`config.mk`:
```
export PLATFORM = ihp-sg13g2
export DESIGN_NAME = fetch_unit
export DESIGN_NICKNAME = d
export VERILOG_FILES = /design/src/rtl/cpu_pkg.sv /design/src/rtl/fetch_unit.sv
export SDC_FILE = /design/constraint.sdc
export NUM_CORES = 1
export LEC_CHECK = 0
export BUFFER_PORTS_ARGS = -buffer_cell sg13g2_buf_1
export CORE_MARGIN = 20
export CORE_UTILIZATION = 46
export DETAILED_ROUTE_END_ITERATION = 12
export HOLD_SLACK_MARGIN = 0.15
export PLACE_DENSITY = 0.77
export SYNTH_ARGS = -nofsm -noshare
export SYNTH_HDL_FRONTEND = slang
export SYNTH_SLANG_ARGS = --single-unit
```
`constraint.sdc`:
```
create_clock -name clk -period 1.45 [get_ports clk]
set_input_delay 0.29 -clock clk [delete_from_list [all_inputs] [get_ports clk]]
set_output_delay 0.29 -clock clk [all_outputs]
set_load 0.05 [all_outputs]
```
`src/rtl/cpu_pkg.sv`:
```
// Shared CPU definitions: opcode encodings, fetch-stage state codes and
// program depth.
package cpu_pkg;

  localparam logic [3:0] OP_SETC  = 4'b0000;
  localparam logic [3:0] OP_INPUT = 4'b0001;
  localparam logic [3:0] OP_COPY  = 4'b0010;
  localparam logic [3:0] OP_ADD   = 4'b0100;
  localparam logic [3:0] OP_NEG   = 4'b0101;
  localparam logic [3:0] OP_AND   = 4'b0110;
  localparam logic [3:0] OP_OR    = 4'b0111;
  localparam logic [3:0] OP_SHL   = 4'b1000;
  localparam logic [3:0] OP_GT    = 4'b1011;
  localparam logic [3:0] OP_JIF   = 4'b1100;
  localparam logic [3:0] OP_HALT  = 4'b1110;

  localparam int PROG_DEPTH = 128;

  typedef logic [1:0] fetch_state_t;

  localparam fetch_state_t ST_IDLE   = 2'd0;
  localparam fetch_state_t ST_RUN    = 2'd1;
  localparam fetch_state_t ST_HALTED = 2'd2;
  localparam fetch_state_t ST_FAULT  = 2'd3;

endpackage

```
`src/rtl/fetch_unit.sv`:
```
// Program counter and instruction-fetch stage in front of instructionMemory.
// Handles start, stall, jump redirect, HALT detection and out-of-range faults,
// and counts retired fetches since the last start.
module fetch_unit #(
  parameter int          ADDR_WIDTH  = 8,
  parameter int          PROG_DEPTH  = cpu_pkg::PROG_DEPTH,
  parameter logic [3:0]  HALT_OPCODE = cpu_pkg::OP_HALT
) (
  input  logic                  clk,
  input  logic                  reset,
  input  logic                  start,
  input  logic [7:0]            programSelect,
  input  logic                  stall,
  input  logic                  jumpValid,
  input  logic [ADDR_WIDTH-1:0] jumpTarget,
  input  logic [15:0]           instruction,
  output logic [ADDR_WIDTH-1:0] address,
  output logic [7:0]            programSelectOut,
  output logic [15:0]           instrReg,
  output logic                  instrValid,
  output logic [ADDR_WIDTH-1:0] pc,
  output logic                  running,
  output logic                  halted,
  output logic                  fault,
  output logic [15:0]           fetchCount
);

  import cpu_pkg::*;

  // Depth compared with one extra bit so PROG_DEPTH == 2**ADDR_WIDTH still works.
  localparam logic [ADDR_WIDTH:0]   DEPTH_EXT = (ADDR_WIDTH+1)'(PROG_DEPTH);
  localparam logic [ADDR_WIDTH-1:0] LAST_PC   = ADDR_WIDTH'(PROG_DEPTH - 1);

  fetch_state_t state;

  logic jump_ok;
  logic is_halt;

  // Redirect legality and HALT decode of the word currently on the bus.
  always_comb begin
    jump_ok = ({1'b0, jumpTarget} < DEPTH_EXT);
    is_halt = (instruction[15:12] == HALT_OPCODE);
  end

  // Status decode; address follows pc directly (combinational memory).
  always_comb begin
    address = pc;
    running = (state == ST_RUN);
    halted  = (state == ST_HALTED);
    fault   = (state == ST_FAULT);
  end

  // State machine, PC, instruction register and fetch counter.
  always_ff @(posedge clk or posedge reset) begin
    if (reset) begin
      state            <= ST_IDLE;
      pc               <= '0;
      instrReg         <= '0;
      instrValid       <= 1'b0;
      programSelectOut <= '0;
      fetchCount       <= '0;
    end else begin
      case (state)
        ST_RUN: begin
          if (jumpValid) begin
            // Redirect beats stall; the word on the bus this cycle is dropped.
            instrValid <= 1'b0;
            if (jump_ok) pc <= jumpTarget;
            else         state <= ST_FAULT;
          end else if (stall) begin
            instrValid <= 1'b0;
          end else begin
            instrReg   <= instruction;
            instrValid <= 1'b1;
            if (fetchCount != '1) fetchCount <= fetchCount + 16'd1;
            if (is_halt)              state <= ST_HALTED;
            else if (pc == LAST_PC)   state <= ST_FAULT;
            else                      pc    <= pc + 1'b1;
          end
        end
        default: begin
          // IDLE, HALTED and FAULT all wait for a start with a nonzero select.
          instrValid <= 1'b0;
          if (start && (programSelect != '0)) begin
            state            <= ST_RUN;
            pc               <= '0;
            programSelectOut <= programSelect;
            fetchCount       <= '0;
          end
        end
      endcase
    end
  end

endmodule
```
==> flow_summary_export.csv, run 1 <==
group,metric,value,unit
grt,antenna_found_initial,0,
place,dp_hpwl,8180,um
power,pwr-share-seq,0.513,
hold_path,holdPathEnd,"instrReg[12]",
floorplan,well_tap_count,0,
grt,grt_overflow,0,
power,p_per_area,968,mW/mm^2
grt,grt_pass1_vias,2427,
detailed_routing,ant_nets,0,
yosys,ys_seq_elements,51,
clocking,postCtsSetupBuffers,0,
yosys,synth_top_cell_area_share,0.526,
floorplan,die-area,0.0201,sq mm
yosys,synthFlopType,"dfrbpq_1",
floorplan,die_h,142,um
timing,fin_skew,0.00423,ns
timing,finalHoldViolations,0,
timing,fin_crit,1.33,ns
detailed_routing,drtIter0Drc,115,
setup_path,startpoint_type,"flip-flop",
run,drv_cap,0,
clocking,cts_hold_buf,0,
detailed_routing,first_pass_iters,4,
detailed_routing,drt-total-wl,9980,um
setup_path,path_max_fanout,8,
grt,gr-usage-all-layers,0.0693,
power,power.leakage,287,nW
power,p_switching,2.10,mW
hold_path,worstHoldStart,"instruction[12]",
clocking,clock_latency,0.23,ns
yosys,synthTopCellsByCount,"dfrbpq_1 (51), mux2_1 (24), o21ai_1 (21), inv_1 (18), nor2_1 (18)",
floorplan,row_count,26,
clocking,cts_root_buffer,"buf_4",
clocking,cts_tree,"built",
yosys,yosys.area.top_type,"dfrbpq_1",
clocking,path_clk_slew,0.05,ns
place,io_buffers,96,
place,place_ws,0.0777,ns
yosys,synth_area_leaders,"dfrbpq_1 (53%), mux2_1 (9.2%), o21ai_1 (4.0%)",
hold_path,min_path_cells,3,
outcome,status,"completed",
yosys,ys_seq_area_frac,0.526,
detailed_routing,avgRoutedWirePerCell,25.3,um
floorplan,core,0.00995,sq mm
setup_path,crit_required,1.16,ns
floorplan,die_w,142,um
floorplan,ios,97,
setup_path,r2r_cells,6,
final_layout,diodes,0,
power,power,5.54,mW
final_layout,stdcell_area,0.00572,sq mm
power,clockPowerShare,0.096,
final_layout,final_layout_size_suffix_gt1_frac,0.0532,
grt,grt_max_degree,9,
timing,fin_crit_sh,0.920,
clocking,cts_made_buffers,9,
timing,setup_ws,0.116,ns
timing,clock.fmax,0.750,GHz
final_layout,fillers,562,
yosys,synth_cells,268,
timing,worst_pin_slew,0.255,ns
timing,finalMaxSlewViolations,0,
hold_path,min_path_type,"in -> reg",
setup_path,worstSetupPathType,"reg -> out",
power,intPower,3.43,mW
setup_path,crit-reg2reg-capture,"fetchCount[13]",
clocking,cts.htree.levels,3,
yosys,netlist_area,0.00475,sq mm
detailed_routing,vias,2312,
power,power_switching_share,0.380,
clocking,clkSinkCount,51,
setup_path,cp-end-kind,"primary output",
grt,grt_pass1_wl,15600,um
yosys,yosysMostFrequentCell,"dfrbpq_1",
detailed_routing,drc,0,
power,vdd_ir_drop_max,8.27,mV
timing,setup_tns,0,ns
yosys,synth.net_count,305,
setup_path,r2r_slack,0.14,ns
final_layout,finalNetCount,429,
timing,drv_fanout,0,
timing,slew_headroom,0.898,
timing,rsz0062_at_grt,"false",
floorplan,initial_core_util,0.477,
clocking,clk_path_buf_depth,2,
timing,setup_viol,0,
place,placed_cell_area,0.00556,sq mm
yosys,yosysWarnings,1,
final_layout,area_growth,20.4,%
setup_path,crit-reg2reg-launch,"fetchCount[4]",
setup_path,arrival,1.04,ns
detailed_routing,avgViaCountPerCell,5.85,
yosys,synth.distinct_cells,33,
place,gp_congestion,0.539,
yosys,avgSynthCellArea,17.7,sq um
clocking,cts_resized,0,
power,p_comb_frac,0.391,
==> worst max-delay path: stages, from the launching register on <==
cell and delay, ns:
dfrbpq_1 0.23, nand2b_1 0.10, inv_2 0.06, buf_1 0.18
buf_1 0.25
==> layout by cell type (no fill, tap or decap), types with 9 or more instances in the layout <==
cell | netlist | final
nor2_1 | 18 | 18
nor4_1 | 11 | 11
a21oi_1 | 12 | 12
nand2_1 | 9 | 9
buf_1 | 13 | 129
inv_1 | 18 | 23
mux2_1 | 24 | 24
a22oi_1 | 14 | 14
buf_4 | 1 | 9
o21ai_1 | 21 | 21
nand3_1 | 14 | 14
nand4_1 | 9 | 9
dfrbpq_1 | 51 | 51
==> registers in the layout, indices dropped and copies added (netlist names) <==
name / count
address: 8
state: 2
instrReg: 16
fetchCount: 16
programSelectOut: 8
instrValid: 1
==> how the worst max path moves through the flow <==
stage / from / end / slack [ns] / cells after the start
floorplan: reset / address[0] / 0.06 / 1
global route: state[0] / running / 0.01 / 4
CTS: state[0] / running / 0.09 / 4
detailed placement: programSelect[1] / programSelectOut[1] / 0.08 / 6
global placement: programSelect[6] / programSelectOut[1] / 0.1 / 6
finish: state[0] / running / 0.12 / 4
==> power groups by stage <==
stage	clock network, mW	logic [mW]	registers [mW]
final	0.533	2.17	2.84
after global routing	0.612	2.32	2.89
after CTS	0.561	2.19	2.84
after detailed placement	0	2.19	2.87
after global placement	0	2.16	2.86
after floorplan	0	0.837	3.66
==> routing by layer <==
layer	track usage	vias up	wire [um]
Metal5	0	-	0
Metal2	0.172	1021	5090
Metal3	0.112	42	4670
Metal4	0.000710	0	216
Metal1	-	1249	-
==> kinds of logic after synthesis <==
group	share of synthesized area
and+or+nand+nor	0.200
muxes	0.0917
DFF	0.526
buffers and inverters	0.0642
AOI/OAI and AO/OA	0.118
==> stage by stage <==
step / util / std cells / hold slack, ns
after floorplan: - / 268 / 0.294
after global placement: 0.558 / 381 / 0.274
after detailed placement: 0.558 / 381 / 0.276
after CTS: 0.574 / 395 / 0.231
after global routing: 0.574 / 395 / 0.228
final: 0.574 / 395 / 0.247
==> cell type report <==
| type | instances | area, sq um | area share |
|---|---|---|---|
| inverters | 20 | 112 | 0.0197 |
| multi-input cells | 177 | 1950 | 0.340 |
| repair buffers | 133 | 1000 | 0.175 |
| clock buffers | 9 | 131 | 0.0229 |
| clock inverters | 5 | 27.2 | 0.00476 |
| flip-flops and latches | 51 | 2500 | 0.437 |
Power figures use the tool's default switching activity.
==> inputs of run 2 (changes only) <==
- CORE_UTILIZATION: 46 -> 47
- CTS_BUF_LIST: default -> sg13g2_buf_8
- PLACE_DENSITY: 0.77 -> 0.79
==> flow_summary_export.csv, run 2 (synthesis results as in run 1) <==
group,metric,value,unit
outcome,status,"completed",
setup_path,worstSetupPathType,"reg -> reg",
timing,fin_skew,0.00234,ns
clocking,cts_resized,0,
detailed_routing,ant_nets,0,
clocking,cts_tree,"built",
run,drv_cap,0,
power,pwr-share-seq,0.487,
detailed_routing,drc,0,
final_layout,largestRegisters,"fetchCount (16), instrReg (16)",
floorplan,core,0.00948,sq mm
detailed_routing,vias,2369,
power,p_switching,2.17,mW
timing,setup_tns,0,ns
place,dp_hpwl,8390,um
power,power,5.83,mW
grt,grt_pass1_wl,16100,um
final_layout,diodes,0,
clocking,clk_path_buf_depth,2,
power,intPower,3.66,mW
power,p_comb_frac,0.375,
place,io_buffers,96,
grt,grt_pass1_vias,2402,
timing,worst_pin_slew,0.290,ns
detailed_routing,wl_metal2,5390,um
power,power.leakage,265,nW
final_layout,final_cell_mix,"buf_1 (121), dfrbpq_1 (51), mux2_1 (24)",
final_layout,area_growth,21.1,%
hold_path,min_path_type,"reg -> reg",
power,p_per_area,1010,mW/mm^2
detailed_routing,first_pass_iters,4,
detailed_routing,avgViaCountPerCell,6.07,
setup_path,crit_required,1.49,ns
timing,setup_viol,0,
clocking,clock_latency,0.17,ns
clocking,cts.htree.levels,3,
power,clockPowerShare,0.138,
final_layout,final_common_cell,"buf_1",
setup_path,arrival,1.41,ns
grt,grt_max_degree,9,
grt,grt_overflow,0,
detailed_routing,wl_metal3,4720,um
power,power_switching_share,0.372,
final_layout,final_layout_size_suffix_gt1_frac,0.0615,
timing,slew_headroom,0.884,
clocking,postCtsSetupBuffers,0,
setup_path,cp-end-kind,"flip-flop",
detailed_routing,drt-total-wl,10300,um
detailed_routing,avgRoutedWirePerCell,26.4,um
power,vdd_ir_drop_max,9.93,mV
floorplan,die_w,141,um
floorplan,die_h,141,um
setup_path,slowest_stage,"dfrbpq_1",
setup_path,path_max_fanout,7,
setup_path,path_cells,"nand4_1 -> nor4_2 -> a21o_2 -> buf_2 -> a22oi_1 -> o21ai_1",
timing,finalHoldViolations,0,
timing,rsz0062_at_grt,"false",
grt,antenna_found_initial,0,
clocking,cts_hold_buf,0,
timing,finalMaxSlewViolations,0,
setup_path,r2r_slack,0.08,ns
grt,gr-usage-all-layers,0.0724,
timing,clock.fmax,0.732,GHz
place,gp_congestion,0.543,
setup_path,cpPeakStageDelay,0.25,ns
timing,fin_crit_sh,0.942,
timing,fin_crit,1.37,ns
clocking,path_clk_slew,0.03,ns
floorplan,initial_core_util,0.501,
floorplan,row_count,25,
clocking,clkSinkCount,51,
clocking,cts_root_buffer,"buf_8",
final_layout,finalNetCount,424,
clocking,cts_made_buffers,9,
floorplan,ios,97,
setup_path,startpoint_type,"flip-flop",
timing,drv_fanout,0,
floorplan,well_tap_count,0,
floorplan,die-area,0.0197,sq mm
detailed_routing,drtIter0Drc,118,
detailed_routing,route.metal4.wl,169,um
==> run 2: power by group through the flow <==
stage	registers, mW	clock network, mW	logic (mW)
after floorplan	3.66	0	0.837
final	2.84	0.804	2.19
after CTS	2.85	0.823	2.21
after detailed placement	2.86	0	2.21
after global routing	2.90	0.874	2.34
after global placement	2.85	0	2.17
==> run 2: worst max-delay path: cells and delay by family (launching register included) <==
family / cells / cell delay, ns
DFF: 1 / 0.25
and+or+nand+nor: 2 / 0.45
AOI/OAI and AO/OA: 3 / 0.40
buffers and inverters: 1 / 0.14
==> run 2: area by class of cell <==
class	instances	area, sq um
multi-input cells	177	1950
clock inverters	5	27.2
repair buffers	128	956
clock buffers	9	212
fillers	491	3730
flip-flops and latches	51	2500
inverters	20	112
==> run 2: per-stage QoR <==
stage                     std cells  worst slack (ns)  cell area [sq um]  hold slack [ns]  utilization
after floorplan                 268            0.0598               4750            0.294            -
after global routing            390           0.00372               5750            0.300        0.607
after detailed placement        376            0.0120               5510            0.281        0.581
after CTS                       390            0.0948               5750            0.289        0.607
final                           390            0.0843               5750            0.290        0.607
after global placement          376            0.0883               5510            0.272        0.581
==> run 2: routing by layer <==
layer	vias up	GRT usage	part of all wire
Metal5	-	0	0
Metal4	0	0	0.016
Metal3	43	0.115	0.46
Metal2	1084	0.182	0.52
Metal1	1242	-	-
==> run 2: path summary, 6_finish.rpt <==
check,startpoint,end,cells after the start
worst max-delay path,fetchCount[9],fetchCount[6],6
min in group asynchronous,reset,instrReg[7],2
worst max register to register,fetchCount[9],fetchCount[6],6
max in group asynchronous,reset,fetchCount[4],4
worst min register to register,instrReg[12],instrReg[12],2
worst min-delay path,instrReg[12],instrReg[12],2
==> inputs of run 3 (changes only) <==
- CORE_ASPECT_RATIO: default -> 1.5
- RECOVER_POWER: default -> 25
==> flow_summary_export.csv, run 3 (synthesis results as in run 1) <==
group,metric,value,unit
final_layout,diodes,0,
detailed_routing,avgViaCountPerCell,6.05,
floorplan,row_count,31,
run,drv_cap,0,
clocking,path_clk_slew,0.03,ns
place,post-place-cells,380,
clocking,cts_hold_buf,0,
power,vdd_ir_drop_max,7.66,mV
final_layout,fin_util,0.609,
final_layout,final_common_cell,"buf_1",
place,placed_cell_area,0.00558,sq mm
timing,setup_ws,0.149,ns
clocking,cts.htree.levels,3,
final_layout,area_growth,22.6,%
clocking,clock_latency,0.17,ns
setup_path,path_cells,"nand4_1 -> nor4_2 -> a21o_2 -> buf_8 -> a22oi_1 -> o21ai_1",
place,io_buffers,96,
setup_path,r2r_cells,6,
detailed_routing,drtIter0Drc,134,
floorplan,initial_core_util,0.497,
power,pwr-share-seq,0.485,
floorplan,die_h,163,um
grt,antenna_found_initial,0,
final_layout,largestRegisters,"fetchCount (16), instrReg (16)",
final_layout,fillers,527,
floorplan,die-area,0.0199,sq mm
setup_path,startpoint_type,"flip-flop",
timing,worst_pin_slew,0.266,ns
timing,rsz0062_at_grt,"false",
grt,grt_pass1_wl,15700,um
detailed_routing,vias,2384,
clocking,cts_made_buffers,9,
clocking,postCtsSetupBuffers,0,
grt,grt_pass1_vias,2343,
timing,setup_viol,0,
grt,grt_max_degree,9,
timing,fin_crit_sh,0.897,
detailed_routing,drt-total-wl,10400,um
clocking,clkSinkCount,51,
floorplan,ios,97,
power,p_comb_frac,0.377,
place,gp_congestion,0.531,
power,power_switching_share,0.370,
place,place_ws,0.0479,ns
timing,fin_crit,1.30,ns
power,clockPowerShare,0.138,
timing,clock.fmax,0.769,GHz
timing,slew_headroom,0.894,
power,intPower,3.69,mW
setup_path,crit-reg2reg-capture,"fetchCount[13]",
detailed_routing,ant_nets,0,
timing,finalHoldViolations,0,
timing,fin_hold_ws,0.286,ns
setup_path,slowest_stage,"dfrbpq_1",
grt,gr-usage-all-layers,0.0719,
setup_path,arrival,1.34,ns
floorplan,core,0.00956,sq mm
setup_path,crit_required,1.49,ns
timing,setup_tns,0,ns
detailed_routing,avgRoutedWirePerCell,26.3,um
power,p_switching,2.17,mW
final_layout,finalNetCount,428,
clocking,cts_root_buffer,"buf_8",
power,p_per_area,1010,mW/mm^2
outcome,status,"completed",
timing,fin_skew,0.00197,ns
power,power,5.86,mW
setup_path,cp-startpoint,"fetchCount[9]",
floorplan,well_tap_count,0,
place,dp_hpwl,8480,um
final_layout,final_layout_size_suffix_gt1_frac,0.0558,
power,power.leakage,261,nW
setup_path,path_max_fanout,7,
timing,drv_fanout,0,
final_layout,fin_cells,394,
setup_path,cpPeakStageDelay,0.24,ns
timing,finalMaxSlewViolations,0,
hold_path,min_path_type,"reg -> reg",
detailed_routing,first_pass_iters,4,
detailed_routing,drc,0,
clocking,cts_tree,"built",
setup_path,r2r_slack,0.15,ns
floorplan,die_w,122,um
final_layout,stdcell_area,0.00582,sq mm
setup_path,crit_end,"fetchCount[13]",
setup_path,worstSetupPathType,"reg -> reg",
setup_path,cp-end-kind,"flip-flop",
clocking,cts_resized,0,
clocking,clk_path_buf_depth,2,
grt,grt_overflow,0,
final_layout,final_cell_mix,"buf_1 (127), dfrbpq_1 (51), mux2_1 (24)",
setup_path,crit-reg2reg-launch,"fetchCount[9]",
==> run 3: per-layer routing <==
layer / GRT usage / vias to the layer above / routed length [um] / part of all wire
Metal1: - / 1251 / - / -
Metal2: 0.194 / 1069 / 5900 / 0.57
Metal3: 0.103 / 64 / 4150 / 0.40
Metal4: 0 / 0 / 302 / 0.029
Metal5: 0 / - / 0 / 0
==> run 3: worst min-delay path by stage <==
stage	start	to	slack, ns	depth (start not counted)
after floorplan	state[1]	state[1]	0.29	2
after global placement	instrReg[12]	instrReg[12]	0.27	2
after detailed placement	instrReg[12]	instrReg[12]	0.28	2
after CTS	instrReg[12]	instrReg[12]	0.29	2
after global routing	instrReg[12]	instrReg[12]	0.30	2
final	instrReg[12]	instrReg[12]	0.29	2
==> run 3: critical path, delay by kind of cell, from the launching register on <==
family                 cells  cell delay (ns)
AO/OA/AOI/OAI              3             0.37
buffers and inverters      1             0.10
flip-flops                 1             0.24
AND/OR/NAND/NOR            2             0.47
==> run 3: layout make-up <==
type / instances / area [sq um] / area share
repair buffers: 132 / 1030 / 0.176
multi-input cells: 177 / 1950 / 0.334
clock inverters: 5 / 27.2 / 0.00468
inverters: 20 / 112 / 0.0193
clock buffers: 9 / 212 / 0.0365
flip-flops and latches: 51 / 2500 / 0.429
==> run 3: power by group through the flow <==
stage	logic [mW]	clock network (mW)	registers [mW]
final	2.21	0.809	2.84
after global routing	2.35	0.869	2.89
after CTS	2.24	0.828	2.85
after detailed placement	2.24	0	2.86
after global placement	2.21	0	2.85
after floorplan	0.837	0	3.66
